===== config.mk =====
export PLATFORM = ihp-sg13g2
export DESIGN_NAME = seven_seg_multi_driver
export DESIGN_NICKNAME = d
export VERILOG_FILES = /design/src/rtl/seven_seg_multi_driver.sv
export SDC_FILE = /design/constraint.sdc
export NUM_CORES = 1
export LEC_CHECK = 0
export BUFFER_PORTS_ARGS = -buffer_cell sg13g2_buf_2
export CORE_ASPECT_RATIO = 0.5
export CORE_MARGIN = 20
export CORE_UTILIZATION = 57
export DETAILED_ROUTE_END_ITERATION = 16
export PLACE_DENSITY = 0.82
export RECOVER_POWER = 100
export SYNTH_ARGS = -nofsm -noshare
export SYNTH_HDL_FRONTEND = slang
export SYNTH_SLANG_ARGS = --single-unit

===== constraint.sdc =====
create_clock -name clk -period 1.92 [get_ports clk]
set_clock_uncertainty 0.2 [all_clocks]
set_input_delay 0.192 -clock clk [delete_from_list [all_inputs] [get_ports clk]]
set_output_delay 0.192 -clock clk [all_outputs]
set_load 0.03 [all_outputs]

===== src/rtl/seven_seg_multi_driver.sv =====
// Multi-digit seven-segment driver: latches a packed nibble word on load and drives
// registered, active-low glyphs with leading-zero blanking, per-digit blink and enables.
module seven_seg_multi_driver #(
  parameter int NUM_DIGITS = 6,
  parameter bit HEX_MODE   = 1'b0,
  parameter bit LZ_BLANK   = 1'b1,
  parameter int BLINK_DIV  = 25_000_000
) (
  input  logic                    clk,
  input  logic                    reset_n,
  input  logic                    load,
  input  logic [4*NUM_DIGITS-1:0] value,
  input  logic [NUM_DIGITS-1:0]   blink_mask,
  input  logic [NUM_DIGITS-1:0]   digit_en,
  output logic [7*NUM_DIGITS-1:0] hex_segs,
  output logic                    bad_digit,
  output logic                    updated
);

  localparam int                CNT_W   = (BLINK_DIV > 2) ? $clog2(BLINK_DIV) : 1;
  localparam logic [CNT_W-1:0]  CNT_MAX = CNT_W'(BLINK_DIV - 1);
  localparam logic [6:0]        SEG_BLANK = 7'b1111111;

  // Load handshake: load has no back-pressure; every cycle with load=1 is captured into
  // value_q on that edge, and updated pulses for exactly one cycle on the following edge,
  // which is the edge where hex_segs and bad_digit first reflect the new word.
  logic [4*NUM_DIGITS-1:0] value_q;
  logic                    load_pend;
  logic [CNT_W-1:0]        blink_cnt;
  logic                    blink_phase;

  logic [NUM_DIGITS-1:0]   lz_blank;
  logic [NUM_DIGITS-1:0]   invalid;
  logic [NUM_DIGITS-1:0]   blank;
  logic [7*NUM_DIGITS-1:0] segs_next;
  logic                    bad_next;

  function automatic logic [6:0] glyph(input logic [3:0] code);
    logic [6:0] g;
    case (code)
      4'h0:    g = 7'b1000000;
      4'h1:    g = 7'b1111001;
      4'h2:    g = 7'b0100100;
      4'h3:    g = 7'b0110000;
      4'h4:    g = 7'b0011001;
      4'h5:    g = 7'b0010010;
      4'h6:    g = 7'b0000010;
      4'h7:    g = 7'b1111000;
      4'h8:    g = 7'b0000000;
      4'h9:    g = 7'b0010000;
      4'hA:    g = 7'b0001000;
      4'hB:    g = 7'b0000011;
      4'hC:    g = 7'b1000110;
      4'hD:    g = 7'b0100001;
      4'hE:    g = 7'b0000110;
      default: g = 7'b0001110;
    endcase
    return g;
  endfunction

  // Leading-zero scan runs on the latched word only, so disabled digits still count.
  always_comb begin
    logic seen_nz;
    seen_nz  = 1'b0;
    lz_blank = '0;
    for (int i = NUM_DIGITS - 1; i >= 0; i--) begin
      if (value_q[4*i +: 4] != 4'h0) seen_nz = 1'b1;
      lz_blank[i] = LZ_BLANK && !seen_nz && (i != 0);
    end
  end

  always_comb begin
    invalid   = '0;
    blank     = '0;
    segs_next = '0;
    for (int i = 0; i < NUM_DIGITS; i++) begin
      invalid[i] = !HEX_MODE && (value_q[4*i +: 4] > 4'd9);
      blank[i]   = !digit_en[i] || lz_blank[i] || (blink_phase && blink_mask[i]) ||
                   invalid[i];
      segs_next[7*i +: 7] = blank[i] ? SEG_BLANK : glyph(value_q[4*i +: 4]);
    end
    bad_next = |invalid;
  end

  always_ff @(posedge clk) begin
    if (!reset_n) begin
      value_q     <= '0;
      load_pend   <= 1'b0;
      blink_cnt   <= '0;
      blink_phase <= 1'b0;
      hex_segs    <= '1;
      bad_digit   <= 1'b0;
      updated     <= 1'b0;
    end else begin
      if (load) value_q <= value;
      load_pend <= load;
      updated   <= load_pend;
      hex_segs  <= segs_next;
      bad_digit <= bad_next;
      // Free-running blink timebase; the phase flips on the wrap edge.
      if (blink_cnt == CNT_MAX) begin
        blink_cnt   <= '0;
        blink_phase <= ~blink_phase;
      end else begin
        blink_cnt <= blink_cnt + 1'b1;
      end
    end
  end

endmodule

==> results of run 1 <==
## Yosys cell counts
| cell type | n | share of area [%] |
|---|---|---|
| nand3_1 | 21 | 2.1 |
| nor3_1 | 12 | 1.2 |
| and3_1 | 6 | 0.83 |
| a21o_1 | 3 | 0.42 |
| tiehi | 1 | 0.079 |
| a221oi_1 | 15 | 2.4 |
| nor3_2 | 11 | 2.0 |
| or2_1 | 6 | 0.60 |
| and4_1 | 3 | 0.48 |
| and2_1 | 12 | 1.2 |
| nor4_2 | 2 | 0.48 |
| dfrbpq_1 | 95 | 51 |
| nor2b_1 | 7 | 0.70 |
| buf_8 | 3 | 0.78 |
| mux2_1 | 2 | 0.40 |
| buf_2 | 8 | 0.79 |
| buf_1 | 49 | 3.9 |
| xor2_1 | 5 | 0.79 |
| nand4_1 | 27 | 3.2 |
| xnor2_1 | 12 | 1.9 |
| a21oi_1 | 61 | 6.1 |
| o21ai_1 | 44 | 4.4 |
| nand2_1 | 58 | 4.6 |
| nand2b_1 | 41 | 4.1 |
| nand3b_1 | 5 | 0.70 |
| buf_4 | 1 | 0.16 |
| nor4_1 | 9 | 1.1 |
| nor2_1 | 23 | 1.8 |
| inv_1 | 19 | 1.1 |
| or3_1 | 6 | 0.83 |
## how the worst min path moves through the flow
stage / start / end / slack (ns) / cells after the start
final: blink_mask[4] / hex_segs[34]$_SDFF_PP1_ / 0.03 / 5
after global routing: blink_mask[0] / hex_segs[0]$_SDFF_PP1_ / 0.03 / 4
after CTS: blink_mask[4] / hex_segs[34]$_SDFF_PP1_ / 0.01 / 5
after detailed placement: load_pend$_SDFF_PN0_ / updated$_SDFF_PN0_ / 0.07 / 1
after global placement: load_pend$_SDFF_PN0_ / updated$_SDFF_PN0_ / 0.06 / 1
after floorplan: load_pend$_SDFF_PN0_ / updated$_SDFF_PN0_ / 0.05 / 1
## timing repair
action / in CTS / in global routing
endpoints found under the hold margin: 48 / 0
resized for setup: 0 / 0
setup buffers: 0 / 0
hold buffers: 38 / 0
## registers in the layout (all words and copies together), names as in the netlist
name,cells
updated,1
blink_cnt,25
blink_phase,1
bad_digit,1
load_pend,1
hex_segs,42
value_q,24
## routing by layer
metal / wire (microns) / track usage [%]
Metal2: 10600 / 25.0
Metal3: 7280 / 12.7
Metal4: 1050 / 0.312
Metal5: 0 / 0
## cell type report
cell class / count / area, sq um / area share [%]
Tie cell: 95 / 689 / 5.91
Clock buffer: 17 / 749 / 6.43
Multi-Input combinational cell: 391 / 3780 / 32.4
Inverter: 19 / 103 / 0.887
Sequential cell: 95 / 4650 / 39.9
Timing Repair Buffer: 175 / 1680 / 14.4
Clock inverter: 1 / 5.44 / 0.0467
## power breakdown
group / switching, mW / internal [mW] / total [mW]
Combinational: 0.251 / 0.166 / 0.417
Clock: 0.587 / 1.25 / 1.83
Sequential: 0.0340 / 2.69 / 2.73
Total: 0.873 / 4.11 / 4.98
## kinds of logic after synthesis
logic type                after synthesis
DFF                                    95
xor gates and xnor gates               17
buffers and inverters                  80
other                                   1
and+or+nand+nor                       249
muxes                                   2
AOI/OAI and AO/OA                     123
## per-stage QoR
stage / area (sq um) / cells / hold WS [ns] / worst slack (ns) / power [mW]
4_1_cts: 11800 / 793 / 0.0129 / 0.304 / 5.00
2_1_floorplan: 9810 / 661 / 0.0490 / 0.495 / 3.00
3_3_place_gp: 10400 / 737 / 0.0642 / 0.379 / 3.10
3_5_place_dp: 10400 / 737 / 0.0655 / 0.330 / 3.11
5_1_grt: 11700 / 793 / 0.0283 / 0.211 / 5.11
6_report: 11700 / 793 / 0.0277 / 0.326 / 4.98
## worst max-delay path, stage by stage, from the launching register on
cell	delay [ns]
dfrbpq_1	0.24
and4_1	0.22
nand3_1	0.22
nor4_1	0.28
buf_1	0.22
nor3_1	0.08
==> impl_metrics.ini, run 1 <==
[synthesis]
synth_comb_area_leader = simple AND/OR/NAND/NOR gates
ys_ff_latch = 95
syn_avg_cell_area_sq_um = 16.1
ys_warn_count = 1
synth_xor_area_share_pct = 2.70
syn_inst = 567
yosys.area_share.simple_pct = 25.9
synth.distinct_cells = 30
synth_seq_area_share_pct = 51.0
synth_compound_area_share_pct = 13.2
muxShareOfSynthArea_pct = 0.397
netlist_area_sq_um = 9130

[detailed_routing]
drc = 0
wl_per_cell_microns = 23.9
drtPass1Iterations = 4
drt-total-wl_mm = 19.0
drt_iter0_markers = 290
drtAntennaViolNets = 0
via_count = 4657
via_per_inst = 5.87

[die]
taps = 0
die_height_microns = 129
ioPinCount = 83
die-area_sq_um = 28400
die_w_microns = 219
initial_core_util_pct = 61.5
num_rows = 22
core_area_sq_um = 14800

[final_layout]
n_fill_cell = 608
syn2layout_area_growth_pct = 27.7
antennaDiodeCount = 0
drive_gt1_share_pct = 7.06
final_util_pct = 78.5
finalNetCount = 833
final_common_cell = buf_1
layout_common_cells = buf_1 (101), dfrbpq_1 (95), tiehi (95), a21oi_1 (61), nand2_1 (58)

[sta]
relSlewSlack_pct = 82.3
setup_viol = 0
fmax_ghz = 0.627
hold_viol = 0
setup_tns_ns = 0
worst_pin_slew_ns = 0.445
drv_fanout = 1
post-route-min-period_ns = 1.59
finalMaxSlewViolations = 0
rsz0062_at_grt = no
post-route-period-util_pct = 83.0

[cts]
cts-root-buf = buf_8
clk_pin_slew_worst_paths_ns = 0.03
insertion_delay_ns = 0.29
ctsLongestPathBuffers = 2
cts_tree = built
htreeDepth = 4
cts-buffers-inserted = 17
cts.sinks = 95

[critical_path]
cp_max_fo = 8
cp.required_ns = 1.89
cp-endpoint = blink_cnt[12]$_SDFF_PP0_
reg2reg_slack_ns = 0.33
crit_arrival_ns = 1.56
worstRegToRegCells = 5
end_kind = flop
reg2reg_to = blink_cnt[12]$_SDFF_PP0_
crit_type = flop to flop
reg2reg_from = blink_cnt[0]$_SDFF_PP0_
crit_path_start = blink_cnt[0]$_SDFF_PP0_
cp-start-kind = flop

[placement]
gp_congestion = 0.514
dp_hpwl_mm = 12.9
port_buffers = 82

[grt]
grt-ovfl-total = 0
grt_max_degree = 17
grt_use_total_pct = 9.07
antenna_found_initial = 0
grt_pass1_wl_mm = 29.6
grt_pass1_vias = 4561

[power]
vdd_drop_max_mv = 14.4
power_leakage_nw = 282
p_per_area_nw_per_um2 = 427

[hold_path]
hp-class = input pin to flop

[flow_run]
maxCapViolCount = 0

[outcome]
status = complete, but fails checks
violations = max-fanout violations
Power figures use the tool's default switching activity.
==> run 2: changes to the inputs <==
clock period = 1.61 ns   (was 1.92 ns; I/O delays follow)
==> run 2 against run 1 <==
The flow still finishes with violations (max-fanout violations). Critical path type is now input pin to flop. Clock power grew 20%. First-iteration DRC count grew 24%. Highest routed layer unchanged. Critical path depth grew 1. Largest power group unchanged.
==> impl_metrics.ini, run 2 (same netlist as run 1, synthesis figures left out) <==
[outcome]
status = complete, but fails checks
violations = max-fanout violations

[detailed_routing]
via_count = 4643
wl_per_cell_microns = 23.5
metal4_length_microns = 984
drt-total-wl_mm = 18.7
dr_wl_metal3_mm = 7.40
wl_metal2_mm = 10.3
via_per_inst = 5.82
drtPass1Iterations = 5
drc = 0
drtAntennaViolNets = 0
routed.top_layer = Metal4
drt_iter0_markers = 359

[critical_path]
crit_family = buffers and inverters
cp_max_fo = 1
end_kind = flop
crit_type = input pin to flop
reg2reg_slack_ns = 0.12
crit_arrival_ns = 1.59
critPathBufInv = 4
cp-start-kind = input pin
cp.required_ns = 1.59
crit_slowest_cell = dlygate4sd3_1
max_stage_delay_ns = 0.41
crit_top_cell = dlygate4sd3_1
cp_cell_sequence = dlygate4sd3_1, buf_1, nand2_1, dlygate4sd3_1, a21oi_2, dlygate4sd3_1

[power]
p_switching_mw = 1.05
seqPwrFrac_pct = 54.7
clkPwrFrac_pct = 36.9
power_frac_comb_pct = 8.4
sw_frac_of_total_pct = 17.6
p_per_area_nw_per_um2 = 505
power_leakage_nw = 275
internal_power_mw = 4.91
vdd_drop_max_mv = 12.3
power_mw = 5.95

[placement]
dp_hpwl_mm = 12.7
dp_worst_setup_slack_ns = 0.0893
gp_congestion = 0.511
port_buffers = 82

[cts]
cts-root-buf = buf_8
insertion_delay_ns = 0.29
htreeDepth = 4
cts-buffers-inserted = 17
cts_tree = built
clk_pin_slew_worst_paths_ns = 0.03
ctsLongestPathBuffers = 2
cts.sinks = 95

[die]
die-area_sq_um = 28400
ioPinCount = 83
num_rows = 22
initial_core_util_pct = 61.5
taps = 0
core_area_sq_um = 14800
die_height_microns = 129
die_w_microns = 219

[flow_run]
maxCapViolCount = 0

[sta]
fin_ws_ns = 0.00599
post-route-period-util_pct = 99.6
setup_tns_ns = 0
fmax_ghz = 0.623
post-route-min-period_ns = 1.60
relSlewSlack_pct = 83.7
worst_pin_slew_ns = 0.409
rsz0062_at_grt = no
setup_viol = 0
hold_viol = 0
drv_fanout = 1
finalMaxSlewViolations = 0

[grt]
grt_max_degree = 17
grt_use_total_pct = 8.89
grt_pass1_vias = 4632
grt-ovfl-total = 0
antenna_found_initial = 0
grt_pass1_wl_mm = 29.4

[final_layout]
biggestRegsByFlops = hex_segs (42), blink_cnt (25), value_q (24)
largest_reg_flops = 42
antennaDiodeCount = 0
syn2layout_area_growth_pct = 29.0
finalNetCount = 838
final_common_cell = buf_1
drive_gt1_share_pct = 7.39
layout_common_cells = buf_1 (99), dfrbpq_1 (95), tiehi (95), a21oi_1 (60), nand2_1 (58)
top_register = hex_segs

[hold_path]
hp-class = input pin to flop
## run 2: changes by cell type in the layout (fill, tap and decap cells not counted)
cell           previous run  this run
nor4_2                    1         2
a21oi_1                  61        60
a21oi_2                   0         1
nor4_1                   10         9
dlygate4sd3_1            38        44
buf_8                     1         2
buf_1                   101        99
## run 2: power by group through the flow
stage,Clock [mW],Sequential [mW],Combinational (mW)
6_report,2.20,3.26,0.501
5_1_grt,2.31,3.26,0.548
4_1_cts,2.22,3.25,0.500
3_5_place_dp,0,3.28,0.431
3_3_place_gp,0,3.28,0.422
2_1_floorplan,0,3.32,0.251
## run 2: area by class of cell
cell class | count | area [sq um]
Clock inverter | 1 | 5.44
Clock buffer | 17 | 749
Inverter | 19 | 103
Timing Repair Buffer | 180 | 1790
Multi-Input combinational cell | 391 | 3790
Sequential cell | 95 | 4650
Tie cell | 95 | 689
Fill cell | 598 | 3070
## run 2: repair_timing
item / 4_1_cts / 5_1_grt
setup buffers: 0 / 2
endpoints found under the setup margin: 0 / 13
resized for setup: 0 / 1
endpoints found under the hold margin: 64 / 1
hold buffers: 43 / 1
## run 2: stage by stage
| stage | utilization, % | hold slack (ns) | std cells | cell area (sq um) |
|---|---|---|---|---|
| after CTS | 80.1 | 0.00302 | 795 | 11900 |
| after detailed placement | 70.3 | 0.0673 | 734 | 10400 |
| after floorplan | - | 0.0490 | 661 | 9810 |
| final | 79.3 | 0.0348 | 798 | 11800 |
| after global placement | 70.3 | 0.0672 | 734 | 10400 |
| after global routing | 79.3 | 0.0279 | 798 | 11800 |
## run 2: routing by layer
layer | vias up | GRT usage [%]
Metal2 | 2076 | 24.3
Metal1 | 2401 | -
Metal5 | - | 0
Metal4 | 0 | 0.312
Metal3 | 166 | 12.7
## run 2: worst register-to-register path: stages, from the launching register on
cell and delay (ns):
dfrbpq_1 0.24, nand4_1 0.22, nor4_2 0.33, nand4_1 0.20, a221oi_1 0.16
## run 2: path summary, 6_finish.rpt
kind | from | to | cells past startpoint
max | value[6] | value_q[6]$_SDFFE_PN0P_ | 6
min | blink_mask[4] | hex_segs[33]$_SDFF_PP1_ | 5
max reg2reg | blink_cnt[0]$_SDFF_PP0_ | blink_cnt[20]$_SDFF_PP0_ | 4
min reg2reg | load_pend$_SDFF_PN0_ | updated$_SDFF_PN0_ | 1
==> run 3: changes to the inputs <==
CORE_UTILIZATION = 48   (was 57)
PLACE_DENSITY = 0.7   (was 0.82)
==> run 3 against run 2 <==
The flow still finishes with violations (max-fanout violations). Critical endpoint is now value_q[4]$_SDFFE_PN0P_. Largest power group unchanged. Final area increased by 0.28%. Clock-buffer cell count unchanged. Non-clock buffer count up 8. Largest cell class unchanged.
==> impl_metrics.ini, run 3 (same netlist as run 1, synthesis figures left out) <==
[outcome]
status = complete, but fails checks
violations = max-fanout violations

[critical_path]
end_kind = flop
cp_max_fo = 1
crit_slowest_cell = dlygate4sd3_1
max_stage_delay_ns = 0.39
critPathBufInv = 4
cp-start-kind = input pin
crit_top_cell = dlygate4sd3_1
crit_type = input pin to flop
crit_family = buffers and inverters
cp_cell_sequence = dlygate4sd3_1, buf_2, nand2_1, dlygate4sd3_1, a21oi_1, dlygate4sd3_1
cp.required_ns = 1.58
crit_arrival_ns = 1.51

[grt]
grt_max_degree = 17
grt_pass1_wl_mm = 27.5
grt_pass1_vias = 4361
grt_use_total_pct = 7.22
grt-ovfl-total = 0
antenna_found_initial = 0

[die]
ioPinCount = 83
die-area_sq_um = 32300
taps = 0
die_height_microns = 138
num_rows = 25
core_area_sq_um = 18400
die_w_microns = 235
initial_core_util_pct = 49.6

[detailed_routing]
drtPass1Iterations = 6
via_per_inst = 5.63
drt_iter0_markers = 346
via_count = 4536
drt-total-wl_mm = 17.5
wl_metal2_mm = 10.3
routed.top_layer = Metal4
metal4_length_microns = 734
dr_wl_metal3_mm = 6.47
wl_per_cell_microns = 21.7
drtAntennaViolNets = 0
drc = 0

[placement]
port_buffers = 82
dp_worst_setup_slack_ns = 0.0990
gp_congestion = 0.472
place_inst = 742
dpl-instance-area_sq_um = 10500
dp_hpwl_mm = 12.8

[final_layout]
n_fill_cell = 940
finalNetCount = 846
syn2layout_area_growth_pct = 29.4
largest_reg_flops = 42
stdcell_area_sq_um = 11800
top_register = hex_segs
final_common_cell = buf_1
drive_gt1_share_pct = 7.44
antennaDiodeCount = 0
final_util_pct = 64.1
layout_common_cells = buf_1 (105), dfrbpq_1 (95), tiehi (95), a21oi_1 (61), nand2_1 (58)
instances_no_fill = 806
biggestRegsByFlops = hex_segs (42), blink_cnt (25), value_q (24)

[hold_path]
hp-class = input pin to flop

[sta]
finalMaxSlewViolations = 0
drv_fanout = 1
fin_ws_ns = 0.0755
post-route-min-period_ns = 1.53
post-route-period-util_pct = 95.3
setup_tns_ns = 0
rsz0062_at_grt = no
worst_pin_slew_ns = 0.426
holdWs_ns = 0.0358
relSlewSlack_pct = 83.0
fmax_ghz = 0.652
hold_viol = 0
setup_viol = 0

[cts]
cts-root-buf = buf_8
clk_pin_slew_worst_paths_ns = 0.03
cts-buffers-inserted = 17
htreeDepth = 4
cts_tree = built
ctsLongestPathBuffers = 2
insertion_delay_ns = 0.29
cts.sinks = 95

[flow_run]
maxCapViolCount = 0

[power]
power_leakage_nw = 485
power_mw = 5.94
vdd_drop_max_mv = 8.81
p_per_area_nw_per_um2 = 502
[run 3: final timing paths]
kind	start	to	slack [ns]	depth (start not counted)
max	value[4]	value_q[4]$_SDFFE_PN0P_	0.08	6
min	load	value_q[20]$_SDFFE_PN0P_	0.04	4
max reg2reg	blink_cnt[0]$_SDFF_PP0_	blink_cnt[19]$_SDFF_PP0_	0.12	6
min reg2reg	load_pend$_SDFF_PN0_	updated$_SDFF_PN0_	0.07	1
[run 3: tightest hold or removal path: stages]
cell     delay, ns
buf_2         0.09
buf_1         0.14
nand2_1       0.05
a21oi_1       0.05
[run 3: layout make-up]
type | instances | area [sq um] | share of cell area (%)
clock buffer | 17 | 749 | 6.34
clock inverter | 1 | 5.44 | 0.0461
inverter | 19 | 103 | 0.875
multi-input combinational | 391 | 3780 | 32.0
sequential | 95 | 4650 | 39.4
tie | 95 | 689 | 5.84
timing repair buffer | 188 | 1830 | 15.5
[run 3: where the power goes]
group	switching [mW]	internal [mW]
combinational	0.283	0.206
clock	0.707	1.49
sequential	0.0382	3.21
total	1.03	4.91
[run 3: routing by layer]
| layer | up-vias | GRT usage [%] |
|---|---|---|
| Metal4 | 0 | 0.0673 |
| Metal2 | 1987 | 20.1 |
| Metal5 | - | 0 |
| Metal3 | 140 | 9.82 |
| Metal1 | 2409 | - |
[run 3: repair_timing]
| action | in CTS | in global routing |
|---|---|---|
| hold buffers | 43 | 0 |
| resized for setup | 0 | 1 |
| setup buffers | 0 | 3 |
| hold endpoints to repair | 64 | 0 |
| endpoints found under the setup margin | 0 | 9 |
